===== src/rtl/seg7_scan_driver.sv =====
// Eight-digit multiplexed hex display for a 32-bit value on a common-anode 7-segment bank.
// The shown value is swapped only at frame boundaries; digit 0 can flash a "new value" dp marker.
module seg7_scan_driver #(
  parameter int REFRESH_DIV = 100000,
  parameter int NEW_FRAMES  = 250
) (
  input  logic        clk,
  input  logic        rst,
  input  logic        upd,
  input  logic [31:0] din,
  input  logic        blank_lz,
  output logic [7:0]  an,
  output logic [6:0]  seg,
  output logic        dp
);

  localparam int CW = $clog2(REFRESH_DIV);
  localparam int NW = $clog2(NEW_FRAMES + 1);

  logic [CW-1:0] cnt;
  logic [2:0]    idx;
  logic [31:0]   hold;
  logic [31:0]   show;
  logic [NW-1:0] newcnt;

  logic          tick;
  logic          frame;
  logic          load_new;
  logic [2:0]    idx_nxt;
  logic [31:0]   show_nxt;
  logic [31:0]   upper;
  logic          blank;

  function automatic logic [6:0] hex7(input logic [3:0] v);
    case (v)
      4'h0: hex7 = 7'b1000000;
      4'h1: hex7 = 7'b1111001;
      4'h2: hex7 = 7'b0100100;
      4'h3: hex7 = 7'b0110000;
      4'h4: hex7 = 7'b0011001;
      4'h5: hex7 = 7'b0010010;
      4'h6: hex7 = 7'b0000010;
      4'h7: hex7 = 7'b1111000;
      4'h8: hex7 = 7'b0000000;
      4'h9: hex7 = 7'b0010000;
      4'hA: hex7 = 7'b0001000;
      4'hB: hex7 = 7'b0000011;
      4'hC: hex7 = 7'b1000110;
      4'hD: hex7 = 7'b0100001;
      4'hE: hex7 = 7'b0000110;
      default: hex7 = 7'b0001110;
    endcase
  endfunction

  assign tick     = (cnt == CW'(REFRESH_DIV - 1));
  assign frame    = tick && (idx == 3'd7);
  assign load_new = upd && (din != hold);
  assign idx_nxt  = idx + 3'd1;
  // At a boundary the outputs already reflect the value entering show (including an upd bypass).
  assign show_nxt = frame ? (upd ? din : hold) : show;
  assign upper    = show_nxt >> {idx_nxt, 2'b00};
  assign blank    = blank_lz && (idx_nxt != 3'd0) && (upper == 32'd0);

  always_ff @(posedge clk) begin
    if (rst) begin
      cnt    <= '0;
      idx    <= 3'd7;
      hold   <= '0;
      show   <= '0;
      newcnt <= '0;
      an     <= 8'hFF;
      seg    <= 7'h7F;
      dp     <= 1'b1;
    end else begin
      cnt <= tick ? '0 : cnt + CW'(1);
      if (upd) hold <= din;
      // A fresh value reloads the marker even when a boundary decrement lands on the same edge.
      if (load_new)
        newcnt <= NW'(NEW_FRAMES);
      else if (frame && newcnt != '0)
        newcnt <= newcnt - NW'(1);
      if (tick) begin
        idx  <= idx_nxt;
        show <= show_nxt;
        dp   <= !((idx_nxt == 3'd0) && (newcnt != '0));
        if (blank) begin
          an  <= 8'hFF;
          seg <= 7'h7F;
        end else begin
          an  <= ~(8'b1 << idx_nxt);
          seg <= hex7(upper[3:0]);
        end
      end
    end
  end

endmodule


===== config.mk =====
export PLATFORM = ihp-sg13g2
export DESIGN_NAME = seg7_scan_driver
export DESIGN_NICKNAME = d
export VERILOG_FILES = /design/src/rtl/seg7_scan_driver.sv
export SDC_FILE = /design/constraint.sdc
export NUM_CORES = 1
export LEC_CHECK = 0
export ABC_AREA = 1
export BUFFER_PORTS_ARGS = -buffer_cell sg13g2_buf_4
export CAP_MARGIN = 10
export CORE_UTILIZATION = 35
export CTS_CLUSTER_DIAMETER = 80
export DETAILED_ROUTE_END_ITERATION = 12
export PLACE_DENSITY = 0.57
export SYNTH_ARGS = -nofsm -noshare
export SYNTH_HDL_FRONTEND = slang
export SYNTH_SLANG_ARGS = --single-unit

===== constraint.sdc =====
create_clock -name clk -period 1.9 [get_ports clk]
set_clock_uncertainty 0.1 [all_clocks]
set_input_delay 0.285 -clock clk [delete_from_list [all_inputs] [get_ports clk]]
set_output_delay 0.285 -clock clk [all_outputs]
set_load 0.02 [all_outputs]

Word level (Yosys, flattened, before mapping)
Memories as Yosys holds them, arrays and structs flattened.
Cells that the tools add are included.
{"block": "totals", "ff_bits": 108, "latch_bits": 0, "ram_bits": 0, "rom_bits": 112, "input_bits": 36, "elab_cells": 39, "memories": 1}
{"memory": "(no name shown)", "depth": 16, "word_bits": 7, "read_ports": 1, "rd_clocked_by_memory_dff": 0, "wr": 0, "line_no": "35", "text": "case (v)"}
{"block": "classes", "addsub": 3, "mul": 0, "div_mod_pow": 0, "n_lt_le_gt_ge": 0, "n_eq_ne": 3, "shifts": 2, "n_mux": 6, "bitwise": 1, "n_reduce_logical": 14}
{"op": "32-bit 2-to-1 mux", "count": 2}
{"op": "32-bit logical NOT", "count": 1}
{"op": "32-bit != test", "count": 1}
{"op": "32-bit by 5-bit >> shifter with 32-bit output", "count": 1}
{"op": "8-bit 2-to-1 mux", "count": 3}
{"op": "17-bit by 1-bit adder with 17-bit output (second input constant)", "count": 1}
{"op": "17-bit == test (second input constant)", "count": 1}
{"op": "8-bit NOT", "count": 1}
{"op": "8-bit nonzero test", "count": 1}
{"op": "1-bit by 3-bit << shifter with 8-bit output (first input constant)", "count": 1}
{"op": "8-bit by 1-bit subtractor with 8-bit output (second input constant)", "count": 1}
{"op": "7-bit 2-to-1 mux", "count": 1}
{"op": "1-bit logical AND", "count": 6}
{"op": "2-bit OR reduction", "count": 2}
{"op": "3-bit by 1-bit adder with 3-bit output (second input constant)", "count": 1}
{"op": "3-bit == test (second input constant)", "count": 1}
{"op": "3-bit logical NOT", "count": 1}
{"op": "3-bit nonzero test", "count": 1}
{"op": "2-bit nonzero test", "count": 1}
{"op": "1-bit logical NOT", "count": 1}

Longest topological paths before layout
Gate-level depths: netlist of the first run.
{"block": "logic_depth", "depth_word": 7, "depth_mapped": 25, "depth_no_buf": 22}

Worst setup path after synthesis of the first run
OpenSTA, ideal clock, no wires.
{"block": "synth_path", "kind": "reg-to-reg", "startpoint": "register cnt[12]", "endpoint": "register seg[1]", "t_arrival_ns": 1.610, "required_time_ns": 1.680, "slack_ns": 0.070, "path_stages_with_launch": 21, "n_path_buf": 4, "period_less_slack_ns": 1.830, "path_cell_list": "dfrbpq_1 > inv_1 > nand2_1 > nor2_1 > nand2_1 > nor2b_2 > buf_8 > nand3_1 > buf_4 > buf_8 > buf_16 > nand2_1 > nand3_1 > nand3_1 > nand3_1 > nand2_2 > nand3_1 > nor2_2 > nand2_2 > nor2b_1 > nor2_1"}
{"block": "synth_between", "elab_chain_len": 7, "word_cells_on_any_way": 8}
{"item": "start, declared", "line_no": "20", "text": "logic [CW-1:0] cnt;"}
{"item": "start signal, assigned", "line_no": "75", "text": "cnt <= tick ? '0 : cnt + CW'(1);"}
{"item": "17-bit == test (*)", "line_no": "55", "text": "assign tick = (cnt == CW'(REFRESH_DIV - 1));"}
{"item": "parallel branches: the longest is 6 deep, another holds memory read 16 x 7 bit"}
{"item": "end signal, assigned", "line_no": "91", "text": "seg <= hex7(upper[3:0]);"}
{"item": "end, declared", "line_no": "13", "text": "output logic [6:0] seg,"}
Every way passes the cells marked *.
A chain may end at the register's enable or synchronous reset.

Final worst setup path of the first run
{"block": "layout_path", "startpoint": "register cnt[1]", "endpoint": "register seg[1]"}
The elaborated chain is that of the path after synthesis.

==> metrics.txt, run 1 <==
outcome=finished with violations; failing checks=fanout limit, setup timing; Post-synth top flop=dfrbpq_1; Synth area leader=dfrbpq_1; CTS buffer count=17; CP Cell Sequence=nand2_2 > nor2b_2 > nand2_2 > nor2b_2 > nand3_1 > buf_8 > buf_16 > o21ai_1 > nor2_2 > buf_1 > nor3_2 > nand2_1 > nand2_2 > buf_2 > nand2_2 > nor3_2 > nor2_2 > nand2_1 > nor2b_1 > nor2_1; CP delay by family, top=simple AND/OR/NAND/NOR gates; Tot Pwr=roughly 5.6 mW; Hold Buf Count CTS=0; WL per Instance=20.5 µm; max-cap violation count=0; worst skew pair latency=310 ps; largest net degree at the start of global routing=17; max-fanout violation count=1; num rows=47; Final period util=112%; clock-pin slew of the registers on the worst-case setup and hold paths=~30 ps; Via Count=5,949; Worst Setup Start Kind=flip-flop; H-tree depth=4; remaining antenna violation count=0; synth cell count leaders=nand2_1, nor2_1, dfrbpq_1; count of input and output buffers=51; most used cell, CP=nand2_2; WP data arrival=2210 ps; mean post-synth cell area=~14 µm²; Chip Width=~220 µm; first-pass GRT wire length=39,000 µm; Distinct cells, synth=31; Routed WL=24,300 µm; DP HPWL=19,400 µm; Slew HR=89.8%; die area=46,900 µm²; Yosys reg bits=108; Leak=1100 nW; Worst path max stage delay=190 ps; Data required, critical path=between 1500 and 2000 ps; Final WS setup=-233 ps; Metal4 wire len=about 630 µm; Initial Utilization=approximately 36%; WP buf/inv=4; final net count=about 1,200; GP Congestion=0.458; crit-path max FO=8; clock buffer depth=2; Synthesis Warnings=1; Metal2 wire length=around 13,000 µm; Crit. End Element=flip-flop; Metal3 WL post-DR=10,100 µm; top cell type's share of synthesized area=45.9%; drt pass-1 iters=4; clock root cell=buf_8; n_taps=0; top post-synthesis cells by area=dfrbpq_1, nand2_1, nor2_1, nand3_1, nand2b_1; share of layout cells above drive strength 1=18.4%; PD cells=360 nW/µm²; Gate Count Post-Synth=around 800; # diodes=0; drt drc=0; Max Freq=469 MHz; filler instances=2,020; number of max-slew violations in the final report=0; Vias per Instance=5.03; CORE AREA=32,100 µm²; post-synthesis sequential area ratio=45.9%; Layout area overhead=34.4%; Worst path slowest cell=dfrbpq_1; Setup CP Type=reg2reg; worst hold-check path type=in2reg; CTS tree=done; most frequent cell after synthesis=nand2_1; number of global-route vias before repair=6,230; I/O pin count=52; hold_ws=65.6 ps; worst vdd ir=about 0.016 V; DRT iter0 DRCs=279; cell area after synthesis=11,500 µm²; Fin. Hold Viols=0; TritonCTS Sinks=108; initial antenna violation count=0; worst slew pin tran=between 200 and 300 ps; Setup Viol. Count Final=14; fin crit period=roughly 2100 ps; overall routing resource usage=7.13%; RSZ-0062 raised after global routing=yes; Die H=217 µm; GR Overflow Total=0
## layout make-up
class | instances | area [µm²] | share of cell area (%)
sequential | 108 | 5290 | 34.1
timing repair buffer | 271 | 2620 | 16.9
multi-input combinational | 613 | 5700 | 36.7
clock buffer | 17 | 749 | 4.83
inverter | 61 | 343 | 2.21
clock inverter | 4 | 21.8 | 0.140
tie | 108 | 784 | 5.05
## final timing paths
path	start	endpoint	slack, ps	depth (start not counted)
setup reg to reg	cnt[1]	seg[1]	-230	20
hold reg to reg	an[0]	an[0]	200	2
hold / removal	rst	show[28]	70	2
setup / recovery	cnt[1]	seg[1]	-230	20
## kinds of logic after synthesis
| logic type | share of synthesized area [%] |
|---|---|
| and+or+nand+nor | 36.2 |
| DFF | 45.9 |
| buffers and inverters | 6.94 |
| AOI/OAI and AO/OA | 6.43 |
| xor gates and xnor gates | 3.52 |
| muxes | 0.944 |
| other | 0.0629 |
## layer usage
metal | vias up | share of wire [%] | GRT usage (%)
Metal5 | - | 0 | 0
Metal4 | 0 | 2.6 | 0.0747
Metal3 | 102 | 42 | 11.0
Metal2 | 2517 | 56 | 18.2
Metal1 | 3330 | - | -
## placed cells by master (no fill, tap or decap), types with 3 or more instances in the layout
cell type  netlist  routed
dfrbpq_1       108     107
nor2_2           9      25
buf_4            4      59
buf_2            5      23
xor2_1          25      25
inv_1           56      59
nand3_1         56      56
nor4_1           7       7
a22oi_1          9       9
nand2b_2         0       4
a21oi_2          2       3
o21ai_1         34      34
nand2b_1        48      44
buf_8            7      10
nand4_1         20      20
buf_16           1      17
and2_1           9       9
mux2_1           6       6
nor2b_2          6       9
buf_1           20     179
nand2_1        148     114
nor2_1         124     108
nor3_1          27      22
a21oi_1         31      30
xnor2_1          3       3
inv_2            5       6
tiehi            1     108
nor3_2           1       6
nand2_2         20      54
nor2b_1         24      21
## what timing repair did
| action | 4_1_cts | 5_1_grt |
|---|---|---|
| endpoints found under the hold margin | 0 | 0 |
| setup endpoints to repair | 15 | 23 |
| gates resized for setup | 25 | 61 |
| setup buffers | 9 | 13 |
| pin swaps | 15 | 38 |
## registers in the layout, indices dropped and copies added (netlist names)
register	cells
hold	32
show	32
cnt	17
an	8
newcnt	8
seg	7
idx	3
dp	1
## power breakdown
part           internal [mW]  switching [mW]  total (mW)
combinational          0.223           0.294       0.517
clock                   1.27           0.687        1.96
sequential              3.08          0.0221        3.10
## stage by stage
stage	instances	util, %	cell area (µm²)	worst slack (ps)	setup TNS [ps]
after CTS	1169	47.1	15100	-124	-1520
after detailed placement	1139	44.1	14200	-181	-2200
after floorplan	927	-	12300	70.0	0
after global placement	1139	44.1	14200	-176	-2070
after global routing	1182	48.2	15500	-438	-5390
final	1182	48.2	15500	-233	-2030
(Power assumes the default switching activity.)
==> run 2, diff against run 1 <==
- REMOVE_ABC_BUFFERS: default -> 1
==> metrics.txt, run 2 (synthesis results as in run 1) <==
worst slew pin tran=300 ps; biggest regs=hold: 32 flops, show: 32 flops, cnt: 17 flops; die area=46,900 µm²; R2R setup slack=-210 ps; Setup CP Type=reg2reg; Hold Buf Count CTS=0; Crit. End Element=flip-flop; fin crit period=2110 ps; num rows=47; CP Cell Sequence=nand2_2 > nor2b_2 > nand2_2 > nor2b_2 > nand3_1 > buf_4 > buf_8 > buf_16 > nand2b_1 > nand2_1 > nand2_1 > nand3_1 > nand2_2 > nand2_2 > nand2_2 > nor2_2 > nand2_2 > nor2_2 > buf_1 > buf_1 > buf_1 > nor3_1 > a21oi_1; CTS tree=done; number of global-route vias before repair=6,287; Post-Layout Inst Area=16,000 µm²; GR Overflow Total=0; Data required, critical path=around 2000 ps; Slew HR=between 80% and 90%; H-tree depth=4; most used cell, CP=nand2_2; Via Count=6,086; # diodes=0; Final Util=49.7%; RSZ-0062 raised after global routing=yes; crit-path max FO=5; Final period util=111%; CORE AREA=between 30,000 and 40,000 µm²; DRT iter0 DRCs=roughly 320; worst vdd ir=0.0105 V; Tot Pwr=5.59 mW; initial antenna violation count=0; Layout area overhead=38.6%; count of input and output buffers=51; Routed WL=25,000 µm; drt drc=0; Setup Viol. Count Final=14; worst skew pair latency=300 ps; Max Freq=473 MHz; PD cells=350 nW/µm²; WP data arrival=2190 ps; placed cell areas=14,200 µm²; max-cap violation count=0; Initial Utilization=35.9%; GP Congestion=roughly 0.47; Worst Setup Start Kind=flip-flop; first-pass GRT wire length=39,600 µm; outcome=finished with violations; most frequent cells in the layout=buf_1, tiehi, nor2_1; clock buffer depth=2; Die H=between 200 and 250 µm; Chip Width=217 µm; worst hold-check path type=in2reg; filler instances=1,919; largest net degree at the start of global routing=17; overall routing resource usage=7.22%; number of max-slew violations in the final report=0; Worst path slowest cell=dfrbpq_2; Fin. Hold Viols=0; remaining antenna violation count=0; Final WS setup=-213 ps; max-fanout violation count=1; WL per Instance=20.7 µm; commonest non-fill, non-tap cell in the layout=buf_1; Leak=between 1000 and 1500 nW; CTS buffer count=17; final net count=1,241; clock-pin slew of the registers on the worst-case setup and hold paths=about 30 ps; hold_ws=~140 ps; Worst path max stage delay=190 ps; drt pass-1 iters=4; DP HPWL=19,300 µm; share of layout cells above drive strength 1=21.5%; Vias per Instance=5.04; I/O pin count=52; TritonCTS Sinks=108; n_taps=0; clock root cell=buf_8; pre-CTS WS=-340 ps; failing checks=fanout limit, setup timing
## run 2: cell types whose count changed in the layout (fill, tap and decap cells not counted), sizes merged
cell,previous run,this run
buf,288,313
## run 2: layout make-up
cell class | instances | area, µm² | area share, %
flip-flops and latches | 108 | 5300 | 33.2
tie cells | 108 | 784 | 4.90
inverters | 61 | 356 | 2.22
multi-input cells | 613 | 5760 | 36.0
clock inverters | 4 | 21.8 | 0.136
clock buffers | 17 | 749 | 4.69
repair buffers | 296 | 3020 | 18.9
## run 2: timing repair
item | CTS | global route
pin swaps | 33 | 55
setup buffers | 33 | 22
endpoints found under the setup margin | 14 | 37
resized for setup | 51 | 74
## run 2: layer usage
layer | vias up | wire length [µm] | share of wire (%) | global-route usage [%]
Metal3 | 83 | 10600 | 43 | 11.3
Metal4 | 0 | 526 | 2.1 | 0.0840
Metal2 | 2605 | 13800 | 55 | 18.3
Metal1 | 3398 | - | - | -
Metal5 | - | 0 | 0 | 0
## run 2: where the power goes
| part | switching, mW | internal, mW |
|---|---|---|
| Combinational | 0.302 | 0.241 |
| Clock | 0.677 | 1.27 |
| Sequential | 0.0213 | 3.08 |
| Total | 1.00 | 4.59 |
## run 2: through the flow
stage / TNS [ps] / cells
after detailed placement: -4260 / 1134
after CTS: -1990 / 1187
final: -2600 / 1207
after global routing: -5010 / 1207
after global placement: -4240 / 1134
after floorplan: -29740 / 890
## run 2: final timing paths
check,depth (start not counted),startpoint,to
min reg2reg,2,an[0],an[0]
max reg2reg,23,cnt[1],an[4]
max,23,cnt[1],an[4]
min,4,din[5],hold[5]
## run 2: critical path, delay by kind of cell (launching register included)
family / cells / cell delay [ps]
AO/OA/AOI/OAI: 1 / 80
buffers and inverters: 6 / 470
flip-flops: 1 / 190
AND/OR/NAND/NOR: 16 / 1140
==> run 3, diff against run 2 <==
- SETUP_SLACK_MARGIN: default -> 0.2
==> metrics.txt, run 3 (synthesis results as in run 1) <==
Worst Setup Start Kind=flip-flop; final net count=1,246; Worst path max stage delay=190 ps; Worst R2R Start=cnt[11]; most frequent cells in the layout=buf_1, nand2_1, tiehi; worst skew pair latency=300 ps; Via Count=6,100; worst slew pin tran=326 ps; Crit. End Element=flip-flop; TritonCTS Sinks=108; drt pass-1 iters=4; PD cells=344 nW/µm²; largest net degree at the start of global routing=17; num rows=47; CORE AREA=about 32,000 µm²; I/O pin count=between 50 and 60; Worst path slowest cell=dfrbpq_2; worst vdd ir=0.00942 V; Metal3 WL post-DR=10,600 µm; Routed WL=about 25,000 µm; failing checks=fanout limit, setup timing; biggest regs=hold: 32 flops, show: 32 flops, cnt: 17 flops; clock root cell=buf_8; WL per Instance=~21 µm; initial antenna violation count=0; Metal2 wire length=14,200 µm; RSZ-0062 raised after global routing=yes; max-fanout violation count=1; WP data arrival=2170 ps; Worst R2R Path Depth=20; R2R setup slack=-200 ps; first-pass GRT wire length=39,500 µm; DP HPWL=19,300 µm; CP Cell Sequence=inv_2 > nand2_2 > nor2_2 > nand2_2 > nor2b_2 > nand3_1 > buf_4 > buf_4 > buf_4 > nand2_2 > nand3_1 > nand3_1 > nand3_1 > nand2_2 > nand3_1 > nor2_2 > nand2_2 > buf_8 > buf_8 > a22oi_1; DRT iter0 DRCs=305; Setup Viol. Count Final=14; worst flop-to-flop path endpoint=an[3]; Post-Layout Inst Area=16,300 µm²; share of layout cells above drive strength 1=23.3%; commonest non-fill, non-tap cell in the layout=buf_1; Leak=1090 nW; die area=46,900 µm²; hold_ws=~140 ps; Critical Path Start=cnt[11]; crit path to=an[3]; Setup CP Type=reg2reg; Chip Width=217 µm; Max Freq=476 MHz; n_taps=0; Data required, critical path=around 2000 ps; Layout area overhead=41.4%; Tot Pwr=5.61 mW; placed cell areas=14,200 µm²; GP Congestion=0.472; worst hold-check path type=in2reg; crit-path max FO=8; H-tree depth=4; outcome=finished with violations; GR Overflow Total=0; fin cells=1,212; max-cap violation count=0; Final WS setup=-199 ps; drt drc=0; Initial Utilization=35.9%; remaining antenna violation count=0; Fin. Hold Viols=0; clock buffer depth=2; overall routing resource usage=between 7 and 8%; Vias per Instance=5.03; Placed Instances=1,134; # diodes=0; CTS buffer count=17; pre-CTS WS=-340 ps; number of global-route vias before repair=approximately 6,300; Metal4 wire len=~410 µm; clock-pin slew of the registers on the worst-case setup and hold paths=30 ps; number of max-slew violations in the final report=0; Die H=217 µm; fin crit period=2100 ps; CTS tree=done; Final period util=110%; Slew HR=87.0%; count of input and output buffers=51
-- run 3: worst min-delay path by stage --
| stage | from | end | cells after the start |
|---|---|---|---|
| 2_1_floorplan | cnt[0] | cnt[0] | 1 |
| 3_3_place_gp | an[0] | an[0] | 2 |
| 3_5_place_dp | an[0] | an[0] | 2 |
| 4_1_cts | din[0] | hold[0] | 4 |
| 5_1_grt | din[3] | hold[3] | 4 |
| 6_report | din[5] | hold[5] | 4 |
-- run 3: metrics by stage --
step           utilization (%)  setup TNS [ps]
2_1_floorplan                -          -29740
3_3_place_gp              44.3           -4240
3_5_place_dp              44.3           -4260
4_1_cts                   48.1           -1990
5_1_grt                   50.8           -5000
6_report                  50.8           -2330
-- run 3: worst max-delay path, delay by kind of cell (launching register included) --
kind / cells / cell delay, ps
buffers and inverters: 6 / 500
AO/OA/AOI/OAI: 1 / 60
AND/OR/NAND/NOR: 13 / 1130
flip-flops: 1 / 190
-- run 3: power by group --
part	internal [mW]	switching (mW)
Combinational	0.251	0.302
Sequential	3.08	0.0215
Clock	1.27	0.681
-- run 3: layer usage --
| layer | vias to the layer above | share of wire (%) | track usage [%] |
|---|---|---|---|
| Metal5 | - | 0 | 0 |
| Metal2 | 2617 | 56 | 18.1 |
| Metal1 | 3399 | - | - |
| Metal4 | 0 | 1.6 | 0.0933 |
| Metal3 | 84 | 42 | 11.3 |
-- run 3: repair_timing --
action / 4_1_cts / 5_1_grt
setup buffers: 31 / 26
pin swaps: 23 / 59
hold buffers: 0 / 0
resized for setup: 44 / 119
setup endpoints to repair: 23 / 42
-- run 3: layout make-up --
| cell class | instances | area (µm²) |
|---|---|---|
| fillers | 1898 | 15800 |
| clock inverters | 4 | 21.8 |
| multi-input cells | 613 | 5860 |
| repair buffers | 301 | 3230 |
| inverters | 61 | 374 |
| clock buffers | 17 | 749 |
| flip-flops and latches | 108 | 5300 |
| tie cells | 108 | 784 |
